**config.mk**
```make
export PLATFORM = asap7
export DESIGN_NAME = num_join
export DESIGN_NICKNAME = d
export VERILOG_FILES = /design/src/rtl/num_pkg.sv /design/src/rtl/gap_timer.sv /design/src/rtl/num_join.sv
export SDC_FILE = /design/constraint.sdc
export NUM_CORES = 1
export LEC_CHECK = 0
export ABC_CLOCK_PERIOD_IN_PS = 725
export BUFFER_PORTS_ARGS = -buffer_cell BUFx2_ASAP7_75t_R
export CORE_ASPECT_RATIO = 0.75
export CORE_MARGIN = 1.2
export CORE_UTILIZATION = 50
export CORNER = WC
export DETAILED_ROUTE_END_ITERATION = 10
export HOLD_SLACK_MARGIN = 12.0
export PLACE_DENSITY = 0.81
export SYNTH_ARGS = -nofsm -noshare
export SYNTH_HDL_FRONTEND = slang
export SYNTH_SLANG_ARGS = --single-unit
```
**constraint.sdc**
```tcl
# times in ps, capacitances in fF
create_clock -name clk -period 725 [get_ports clk]
set_clock_uncertainty 20 [all_clocks]
set_input_delay 108.75 -clock clk [delete_from_list [all_inputs] [get_ports clk]]
set_output_delay 108.75 -clock clk [all_outputs]
set_load 0.5 [all_outputs]
```
**src/rtl/num_pkg.sv**
```systemverilog
// Shared definitions for num_join: FSM state encoding, nibble/byte widths
// and the width of the inter-byte gap counter.
package num_pkg;

    localparam int NIB_W     = 4;
    localparam int BYTE_W    = 8;
    localparam int GAP_CNT_W = 8;

    typedef enum logic [1:0] {
        IDLE = 2'd0,
        SEND = 2'd1,
        GAP  = 2'd2
    } state_t;

endpackage

```
**src/rtl/gap_timer.sv**
```systemverilog
// Down-counter that times the idle gap between two transmitted bytes.
// load presets the count; while enable is high it counts down, and done
// flags the last enabled cycle of the gap.
module gap_timer
    import num_pkg::*;
(
    input  logic                 clk,
    input  logic                 reset,
    input  logic                 load,
    input  logic [GAP_CNT_W-1:0] load_value,
    input  logic                 enable,
    output logic                 done
);

    logic [GAP_CNT_W-1:0] count;

    // Preset on load, then count down one step per enabled clock.
    // NOTE: sequential state uses non-blocking assignments so every register
    // samples the pre-edge values regardless of statement order.
    always_ff @(posedge clk or negedge reset) begin
        if (!reset) begin
            count <= '0;
        end else if (load) begin
            count <= load_value;
        end else if (enable && count != '0) begin
            count <= count - GAP_CNT_W'(1);
        end
    end

    assign done = enable && (count <= GAP_CNT_W'(1));

endmodule

```
**src/rtl/num_join.sv**
```systemverilog
// num_join: packs two nibbles into {m, l} and offers the byte to a UART
// transmitter with a valid/ready handshake, forcing GAP_CYCLES idle clocks
// between bytes. A one-entry pending register absorbs strobes that arrive
// while busy; the newest strobe wins and an overwrite pulses drop.
// Optional build macro NUM_JOIN_DEDUP_EN: strobes whose byte equals the last
// byte accepted by the transmitter are ignored.
module num_join
    import num_pkg::*;
#(
    parameter int unsigned GAP_CYCLES = 4
) (
    input  logic              clk,
    input  logic              reset,
    input  logic [NIB_W-1:0]  l,
    input  logic [NIB_W-1:0]  m,
    input  logic              in_valid,
    output logic [BYTE_W-1:0] tx_data,
    output logic              tx_valid,
    input  logic              tx_ready,
    output logic              busy,
    output logic              drop
);

    localparam logic [GAP_CNT_W-1:0] GAP_LOAD = GAP_CNT_W'(GAP_CYCLES);

    state_t            state;
    logic [BYTE_W-1:0] in_byte;
    logic [BYTE_W-1:0] pending;
    logic              pending_full;
    logic              take;
    logic              gap_load;
    logic              gap_done;

`ifdef NUM_JOIN_DEDUP_EN
    logic [BYTE_W-1:0] last_sent;

    // Remember the last byte the transmitter actually accepted.
    always_ff @(posedge clk or negedge reset) begin
        if (!reset) begin
            last_sent <= '0;
        end else if (state == SEND && tx_ready) begin
            last_sent <= tx_data;
        end
    end
`endif

    // Assemble the incoming byte and decide whether this strobe is honoured.
    // NOTE: every output of an always_comb gets a default up front so no
    // path can leave it unassigned and infer a latch.
    always_comb begin
        in_byte = {m, l};
        take    = in_valid;
`ifdef NUM_JOIN_DEDUP_EN
        take    = in_valid && (in_byte != last_sent);
`endif
    end

    // The gap starts on the cycle the transmitter takes the byte.
    assign gap_load = (state == SEND) && tx_ready;

    gap_timer u_gap_timer (
        .clk        (clk),
        .reset      (reset),
        .load       (gap_load),
        .load_value (GAP_LOAD),
        .enable     (state == GAP),
        .done       (gap_done)
    );

    // Handshake FSM with registered tx_data/tx_valid/busy/drop and the
    // pending register.
    always_ff @(posedge clk or negedge reset) begin
        if (!reset) begin
            state        <= IDLE;
            tx_data      <= '0;
            tx_valid     <= 1'b0;
            busy         <= 1'b0;
            drop         <= 1'b0;
            pending      <= '0;
            pending_full <= 1'b0;
        end else begin
            drop <= 1'b0;
            case (state)
                IDLE: begin
                    // A leftover pending byte (zero-gap build) goes first;
                    // a simultaneous strobe refills pending without a drop.
                    if (pending_full) begin
                        tx_data      <= pending;
                        tx_valid     <= 1'b1;
                        busy         <= 1'b1;
                        state        <= SEND;
                        pending_full <= take;
                        if (take) pending <= in_byte;
                    end else if (take) begin
                        tx_data  <= in_byte;
                        tx_valid <= 1'b1;
                        busy     <= 1'b1;
                        state    <= SEND;
                    end
                end
                SEND: begin
                    if (take) begin
                        pending      <= in_byte;
                        pending_full <= 1'b1;
                        drop         <= pending_full;
                    end
                    if (tx_ready) begin
                        tx_valid <= 1'b0;
                        if (GAP_CYCLES == 0) begin
                            state <= IDLE;
                            busy  <= 1'b0;
                        end else begin
                            state <= GAP;
                        end
                    end
                end
                GAP: begin
                    if (gap_done && pending_full) begin
                        tx_data      <= pending;
                        tx_valid     <= 1'b1;
                        state        <= SEND;
                        pending_full <= take;
                        if (take) pending <= in_byte;
                    end else begin
                        if (take) begin
                            pending      <= in_byte;
                            pending_full <= 1'b1;
                            drop         <= pending_full;
                        end
                        if (gap_done) begin
                            state <= IDLE;
                            busy  <= 1'b0;
                        end
                    end
                end
                default: begin
                    state    <= IDLE;
                    tx_valid <= 1'b0;
                    busy     <= 1'b0;
                end
            endcase
        end
    end

endmodule

```
==> run_summary.xml, run 1 <==
<?xml version="1.0" encoding="UTF-8"?>
<metrics>
  <group name="die">
    <metric name="floorplan.initialDensity" unit="">0.532</metric>
    <metric name="placementRows" unit="">22</metric>
    <metric name="fp.dieArea" unit="µm²">93.1</metric>
    <metric name="floorplan.die.height" unit="µm">8.66</metric>
    <metric name="die_w" unit="µm">10.7</metric>
    <metric name="design.portCount" unit="">23</metric>
    <metric name="core_region_area" unit="µm²">49.1</metric>
  </group>
  <group name="timing">
    <metric name="final-max-slew-violation-count" unit="">0</metric>
    <metric name="finalSetupViolCount" unit="">0</metric>
    <metric name="post-route-period-util" unit="">0.664</metric>
    <metric name="setup_total_negative_slack" unit="ps">0</metric>
    <metric name="fmax" unit="GHz">2.08</metric>
    <metric name="worst_slew_pin_slew" unit="ps">233</metric>
    <metric name="holdWs" unit="ps">40.6</metric>
    <metric name="slew_headroom" unit="">0.272</metric>
    <metric name="total_count_of_hold_check_failures_in_the_final_report" unit="">0</metric>
    <metric name="fin_crit" unit="ps">482</metric>
    <metric name="grt_setup_unrepaired" unit="">false</metric>
  </group>
  <group name="layout">
    <metric name="nFillCells" unit="">274</metric>
    <metric name="final_layout_size_suffix_gt1_frac" unit="">0.300</metric>
    <metric name="layoutNonFillerInstCount" unit="">267</metric>
    <metric name="design.final.nets" unit="">235</metric>
    <metric name="multi_input_area" unit="µm²">11.7</metric>
    <metric name="register_area" unit="µm²">11.4</metric>
    <metric name="stdcell_area" unit="µm²">29.4</metric>
    <metric name="synthToLayoutAreaGrowth" unit="%">12.4</metric>
    <metric name="diodes" unit="">0</metric>
  </group>
  <group name="yosys">
    <metric name="yosysSeqAreaShare" unit="">0.435</metric>
    <metric name="yosysWarningCount" unit="">1</metric>
    <metric name="synth.top_cells.by_area" unit="">DFFASRHQNx1, AO31x2, AO21x1</metric>
    <metric name="yosysUniqueCellTypes" unit="">30</metric>
    <metric name="ys_async_sr_fraction" unit="">1.00</metric>
    <metric name="syn-mean-instance-area" unit="µm²">0.148</metric>
    <metric name="synth_common_cells" unit="">DFFASRHQNx1, INVx1, AO21x1</metric>
    <metric name="post-synth-top-area-cell" unit="">DFFASRHQNx1</metric>
    <metric name="cell_count_after_synthesis" unit="">177</metric>
    <metric name="synth_top_area_share" unit="">0.435</metric>
    <metric name="synth_ff_type" unit="">DFFASRHQNx1</metric>
    <metric name="syn_area" unit="µm²">26.1</metric>
    <metric name="synth.most_common_cell" unit="">DFFASRHQNx1</metric>
    <metric name="ys_ff_latch" unit="">30</metric>
  </group>
  <group name="drt">
    <metric name="post_drt_via_cell_ratio" unit="">6.67</metric>
    <metric name="detailedRoute.firstPassIterationCount" unit="">2</metric>
    <metric name="remaining_drc_errors" unit="">0</metric>
    <metric name="finalWirelength" unit="µm">457</metric>
    <metric name="wl_per_cell" unit="µm">1.71</metric>
    <metric name="antenna_violating_nets_post_route" unit="">0</metric>
    <metric name="drtIter0Drc" unit="">44</metric>
    <metric name="detailroute.via_count" unit="">1780</metric>
  </group>
  <group name="power_and_ir_drop">
    <metric name="static-leakage-power" unit="nW">242</metric>
    <metric name="post-layout-total-power" unit="mW">0.213</metric>
    <metric name="maximum_vdd_drop" unit="mV">2.35</metric>
    <metric name="powerDensity" unit="nW/µm²">7250</metric>
  </group>
  <group name="placed_design">
    <metric name="detailed_place.area" unit="µm²">28.9</metric>
    <metric name="place_congestion" unit="">0.551</metric>
    <metric name="placedCellCount" unit="">260</metric>
    <metric name="port-buffer-count" unit="">22</metric>
    <metric name="hpwl" unit="µm">338</metric>
  </group>
  <group name="clock_network">
    <metric name="tritoncts" unit="">done</metric>
    <metric name="path_clk_slew" unit="ps">43</metric>
    <metric name="cts.repair_timing.setup_buffer_count" unit="">0</metric>
    <metric name="worst_skew_pair.late_latency" unit="ps">72</metric>
    <metric name="cts.sink_count" unit="">30</metric>
    <metric name="clock-root-buffer" unit="">BUFx2</metric>
    <metric name="clock_buffers_created_by_tritoncts" unit="">5</metric>
    <metric name="maximum_clock_path_buffer_count" unit="">2</metric>
    <metric name="cts_repair_resize_count" unit="">0</metric>
    <metric name="htree_num_levels" unit="">2</metric>
    <metric name="cts_hold_repair.buffers" unit="">0</metric>
  </group>
  <group name="outcome">
    <metric name="run_status" unit="">finished, final reports clean</metric>
  </group>
  <group name="grt">
    <metric name="grt_util_overall" unit="">0.0629</metric>
    <metric name="grt_pass1_vias" unit="">1625</metric>
    <metric name="global_route.overflow_total" unit="">0</metric>
    <metric name="grt_max_degree" unit="">31</metric>
    <metric name="grt_first_pass_wirelength" unit="µm">741</metric>
  </group>
  <group name="critical_path">
    <metric name="critical_path.startpoint_type" unit="">register</metric>
    <metric name="path_class" unit="">reg2reg</metric>
    <metric name="crit_arrival" unit="ps">506</metric>
    <metric name="cp_max_fo" unit="">18</metric>
    <metric name="cp_capture_type" unit="">register</metric>
    <metric name="regToRegSetupSlack" unit="ps">243</metric>
    <metric name="rr_worst_depth" unit="">3</metric>
    <metric name="crit_required" unit="ps">750</metric>
  </group>
  <group name="hold_path">
    <metric name="hold_path_class" unit="">in2reg</metric>
    <metric name="hold-path-cell-count" unit="">2</metric>
  </group>
  <group name="job">
    <metric name="maxCapViolCount" unit="">0</metric>
  </group>
</metrics>
## metal layers
metal / vias to the layer above / track usage / wire (µm)
M7: - / 0 / 0
M4: 20 / 0.0218 / 70
M2: 962 / 0.163 / 170
M1: 667 / - / -
M5: 0 / 0.0255 / 20
M3: 131 / 0.102 / 196
M6: 0 / 0 / 0
## where the power goes
| group | internal [mW] | total (mW) | switching, mW |
|---|---|---|---|
| Clock | 0.00757 | 0.0195 | 0.0119 |
| Combinational | 0.0564 | 0.113 | 0.0561 |
| Sequential | 0.0630 | 0.0807 | 0.0177 |
| Total | 0.127 | 0.213 | 0.0857 |
## critical path, cell delays in order (launching register included)
cell and delay (ps):
DFFASRHQNx1 185, AO21x1 114, NAND3x2 81, OA21x2 52
## kinds of logic (layout without fill, tap and decap cells)
family / Yosys count / after routing / synth area share
adder cells (fa/ha/maj): 1 / 1 / 0.00502
flip-flops: 30 / 30 / 0.435
buffers and inverters: 44 / 61 / 0.114
other: 1 / 30 / 0.00167
AO/OA/AOI/OAI: 60 / 60 / 0.290
AND/OR/NAND/NOR: 41 / 41 / 0.154
## cells in the final DEF, fill, tap and decap left out, types with 2 or more instances in the layout
master,netlist,final
OR2x2,2,2
AND5x1,2,2
AND3x1,9,9
TIEHIx1,1,30
OAI21x1,3,3
BUFx2,6,31
DFFASRHQNx1,30,30
OR3x1,6,6
AO21x1,21,21
AND4x1,5,5
INVx1,28,28
AOI211x1,5,5
NAND2x1,6,6
OA21x2,10,10
NOR2x1,8,8
AO31x2,8,8
OA211x2,10,10
## metrics by stage
step	utilization	worst slack, ps
3_5_place_dp	0.588	251
2_1_floorplan	-	349
6_report	0.598	243
3_3_place_gp	0.588	257
5_1_grt	0.598	231
4_1_cts	0.598	243
## registers in the layout, summed over array words and instances, names as in the netlist
signal,flops
pending_full,1
tx_valid,1
u_gap_timer.count,8
pending,8
state,2
tx_data,8
drop,1
busy,1
## cell type report
type,instances,area share
Tie cell,30,0.0447
Timing Repair Buffer,24,0.0596
Sequential cell,30,0.387
Multi-Input combinational cell,102,0.400
Clock buffer,7,0.0174
Tap cell,44,0.0437
Inverter,30,0.0477
## path summary, 6_finish.rpt
kind                                             startpoint                          endpoint
max in group asynchronous                             reset  u_gap_timer.count[7]$_DFFE_PN0P_
min                                                    l[3]            pending[3]$_DFFE_PN0P_
max                                    state[1]$_DFFE_PN0P_            tx_data[0]$_DFFE_PN0P_
min in group asynchronous                             reset            pending[5]$_DFFE_PN0P_
min reg2reg                u_gap_timer.count[7]$_DFFE_PN0P_  u_gap_timer.count[7]$_DFFE_PN0P_
max reg2reg                            state[1]$_DFFE_PN0P_            tx_data[0]$_DFFE_PN0P_
No activity file was read; power rests on OpenSTA's default activity.
==> inputs of run 2 (changes only) <==
--- a/config.mk
+++ b/config.mk
@@ -5,7 +5,7 @@
 export SDC_FILE = /design/constraint.sdc
 export NUM_CORES = 1
 export LEC_CHECK = 0
-export ABC_CLOCK_PERIOD_IN_PS = 725
+export ABC_CLOCK_PERIOD_IN_PS = 420
 export BUFFER_PORTS_ARGS = -buffer_cell BUFx2_ASAP7_75t_R
 export CORE_ASPECT_RATIO = 0.75
 export CORE_MARGIN = 1.2
@@ -13,7 +13,7 @@
 export CORNER = WC
 export DETAILED_ROUTE_END_ITERATION = 10
 export HOLD_SLACK_MARGIN = 12.0
-export PLACE_DENSITY = 0.81
+export PLACE_DENSITY = 0.83
 export SYNTH_ARGS = -nofsm -noshare
 export SYNTH_HDL_FRONTEND = slang
 export SYNTH_SLANG_ARGS = --single-unit
==> constraint.sdc (replaced) <==
# times in ps, capacitances in fF
create_clock -name clk -period 420 [get_ports clk]
set_clock_uncertainty 20 [all_clocks]
set_input_delay 63 -clock clk [delete_from_list [all_inputs] [get_ports clk]]
set_output_delay 63 -clock clk [all_outputs]
set_load 0.5 [all_outputs]
==> run_summary.xml, run 2 (synthesized netlist as in run 1, its figures left out) <==
<?xml version="1.0" encoding="UTF-8"?>
<metrics>
  <group name="drt">
    <metric name="antenna_violating_nets_post_route" unit="">0</metric>
    <metric name="m4_wirelength" unit="µm">52</metric>
    <metric name="remaining_drc_errors" unit="">0</metric>
    <metric name="detailedRoute.firstPassIterationCount" unit="">2</metric>
    <metric name="wl_m2" unit="µm">196</metric>
    <metric name="post_drt_via_cell_ratio" unit="">6.37</metric>
    <metric name="wl_per_cell" unit="µm">1.62</metric>
    <metric name="routed_length_on_m3" unit="µm">207</metric>
    <metric name="drtIter0Drc" unit="">34</metric>
    <metric name="finalWirelength" unit="µm">475</metric>
    <metric name="detailroute.via_count" unit="">1874</metric>
  </group>
  <group name="layout">
    <metric name="diodes" unit="">0</metric>
    <metric name="reg_top3" unit="">pending: 8 flops, tx_data: 8 flops, u_gap_timer.count: 8 flops</metric>
    <metric name="layoutNonFillerInstCount" unit="">294</metric>
    <metric name="stdcell_area" unit="µm²">31.6</metric>
    <metric name="final_layout_size_suffix_gt1_frac" unit="">0.376</metric>
    <metric name="most-common-layout-cells" unit="">BUFx2, DFFASRHQNx1, TIEHIx1, INVx1, AO21x1</metric>
    <metric name="leading_cell_type_in_the_layout_fill_and_taps_excluded" unit="">BUFx2</metric>
    <metric name="finish.utilization" unit="">0.643</metric>
    <metric name="synthToLayoutAreaGrowth" unit="%">20.9</metric>
    <metric name="design.final.nets" unit="">261</metric>
  </group>
  <group name="critical_path">
    <metric name="regToRegSetupSlack" unit="ps">28</metric>
    <metric name="path_class" unit="">reg2reg</metric>
    <metric name="worstSetupEndpoint" unit="">u_gap_timer.count[4]$_DFFE_PN0P_</metric>
    <metric name="crit_required" unit="ps">448</metric>
    <metric name="rr_worst_depth" unit="">5</metric>
    <metric name="regToRegEndpoint" unit="">u_gap_timer.count[4]$_DFFE_PN0P_</metric>
    <metric name="critical_path.startpoint_type" unit="">register</metric>
    <metric name="cp_capture_type" unit="">register</metric>
    <metric name="rr_startpoint" unit="">state[1]$_DFFE_PN0P_</metric>
    <metric name="crit_path_launch" unit="">state[1]$_DFFE_PN0P_</metric>
    <metric name="cp_max_fo" unit="">9</metric>
    <metric name="crit_arrival" unit="ps">420</metric>
  </group>
  <group name="grt">
    <metric name="grt_pass1_vias" unit="">1673</metric>
    <metric name="grt_util_overall" unit="">0.0639</metric>
    <metric name="global_route.overflow_total" unit="">0</metric>
    <metric name="grt_max_degree" unit="">31</metric>
    <metric name="grt_first_pass_wirelength" unit="µm">751</metric>
  </group>
  <group name="die">
    <metric name="placementRows" unit="">22</metric>
    <metric name="fp.dieArea" unit="µm²">93.1</metric>
    <metric name="design.portCount" unit="">23</metric>
    <metric name="core_region_area" unit="µm²">49.1</metric>
    <metric name="floorplan.initialDensity" unit="">0.532</metric>
    <metric name="die_w" unit="µm">10.7</metric>
    <metric name="floorplan.die.height" unit="µm">8.66</metric>
  </group>
  <group name="hold_path">
    <metric name="hold_path_class" unit="">in2async</metric>
  </group>
  <group name="clock_network">
    <metric name="clock_buffers_created_by_tritoncts" unit="">5</metric>
    <metric name="cts.repair_timing.setup_buffer_count" unit="">0</metric>
    <metric name="path_clk_slew" unit="ps">43</metric>
    <metric name="cts.sink_count" unit="">30</metric>
    <metric name="clock-root-buffer" unit="">BUFx2</metric>
    <metric name="htree_num_levels" unit="">2</metric>
    <metric name="worst_skew_pair.late_latency" unit="ps">75</metric>
    <metric name="tritoncts" unit="">done</metric>
    <metric name="maximum_clock_path_buffer_count" unit="">2</metric>
    <metric name="cts_repair_resize_count" unit="">0</metric>
  </group>
  <group name="timing">
    <metric name="fin_crit" unit="ps">392</metric>
    <metric name="holdWs" unit="ps">17.8</metric>
    <metric name="finalSetupViolCount" unit="">0</metric>
    <metric name="setup_total_negative_slack" unit="ps">0</metric>
    <metric name="grt_setup_unrepaired" unit="">false</metric>
    <metric name="post-route-period-util" unit="">0.933</metric>
    <metric name="total_count_of_hold_check_failures_in_the_final_report" unit="">0</metric>
    <metric name="final-max-slew-violation-count" unit="">0</metric>
    <metric name="slew_headroom" unit="">0.372</metric>
    <metric name="setup_ws" unit="ps">28.2</metric>
    <metric name="fmax" unit="GHz">2.55</metric>
    <metric name="worst_slew_pin_slew" unit="ps">201</metric>
  </group>
  <group name="placed_design">
    <metric name="place_congestion" unit="">0.590</metric>
    <metric name="port-buffer-count" unit="">22</metric>
    <metric name="preCtsSetupSlack" unit="ps">36.6</metric>
    <metric name="detailed_place.area" unit="µm²">30.0</metric>
    <metric name="placedCellCount" unit="">275</metric>
    <metric name="hpwl" unit="µm">349</metric>
  </group>
  <group name="power_and_ir_drop">
    <metric name="post-layout-total-power" unit="mW">0.397</metric>
    <metric name="powerDensity" unit="nW/µm²">12600</metric>
    <metric name="maximum_vdd_drop" unit="mV">4.45</metric>
    <metric name="static-leakage-power" unit="nW">278</metric>
  </group>
  <group name="job">
    <metric name="maxCapViolCount" unit="">0</metric>
  </group>
  <group name="outcome">
    <metric name="run_status" unit="">finished, final reports clean</metric>
  </group>
</metrics>
-- run 2: changes by cell type in the layout (fill, tap and decap cells not counted), sizes merged --
cell,change
BUF,+27
-- run 2: how the worst min path moves through the flow --
stage,from,to,slack (ps),cells after the start
3_3_place_gp,u_gap_timer.count[7]$_DFFE_PN0P_,u_gap_timer.count[7]$_DFFE_PN0P_,67,1
2_1_floorplan,reset,busy$_DFFE_PN0P_,15,0
3_5_place_dp,u_gap_timer.count[7]$_DFFE_PN0P_,u_gap_timer.count[7]$_DFFE_PN0P_,71,1
6_report,reset,pending[3]$_DFFE_PN0P_,18,2
5_1_grt,in_valid,drop$_DFF_PN0_,15,3
4_1_cts,in_valid,drop$_DFF_PN0_,18,3
-- run 2: layout make-up --
| type | count | area (µm²) |
|---|---|---|
| fill | 275 | 17.5 |
| multi-input combinational | 102 | 11.7 |
| sequential | 30 | 11.4 |
| timing repair buffer | 50 | 3.66 |
| inverter | 30 | 1.40 |
| tie | 30 | 1.31 |
| tap | 44 | 1.28 |
| clock buffer | 8 | 0.816 |
-- run 2: layer usage --
metal | GRT usage | share of wire | vias to the layer above
M1 | - | - | 720
M2 | 0.164 | 0.41 | 1011
M3 | 0.104 | 0.44 | 119
M4 | 0.0218 | 0.11 | 24
M5 | 0.0277 | 0.040 | 0
M6 | 0 | 0 | 0
M7 | 0 | 0 | -
-- run 2: report_power, final --
group	switching [mW]	total, mW	internal [mW]
sequential	0.0226	0.131	0.109
clock	0.0224	0.0477	0.0253
combinational	0.109	0.218	0.108
-- run 2: worst max-delay path, cell delays in order, from the launching register on --
cell and delay [ps]:
DFFASRHQNx1 144, INVx6 32, OR3x1 55, BUFx2 50
AND3x1 38, OR3x1 24
-- run 2: timing repair --
action / 4_1_cts / 5_1_grt
endpoints found under the hold margin: 40 / 0
hold buffers: 11 / 0
setup endpoints to repair: 0 / 0
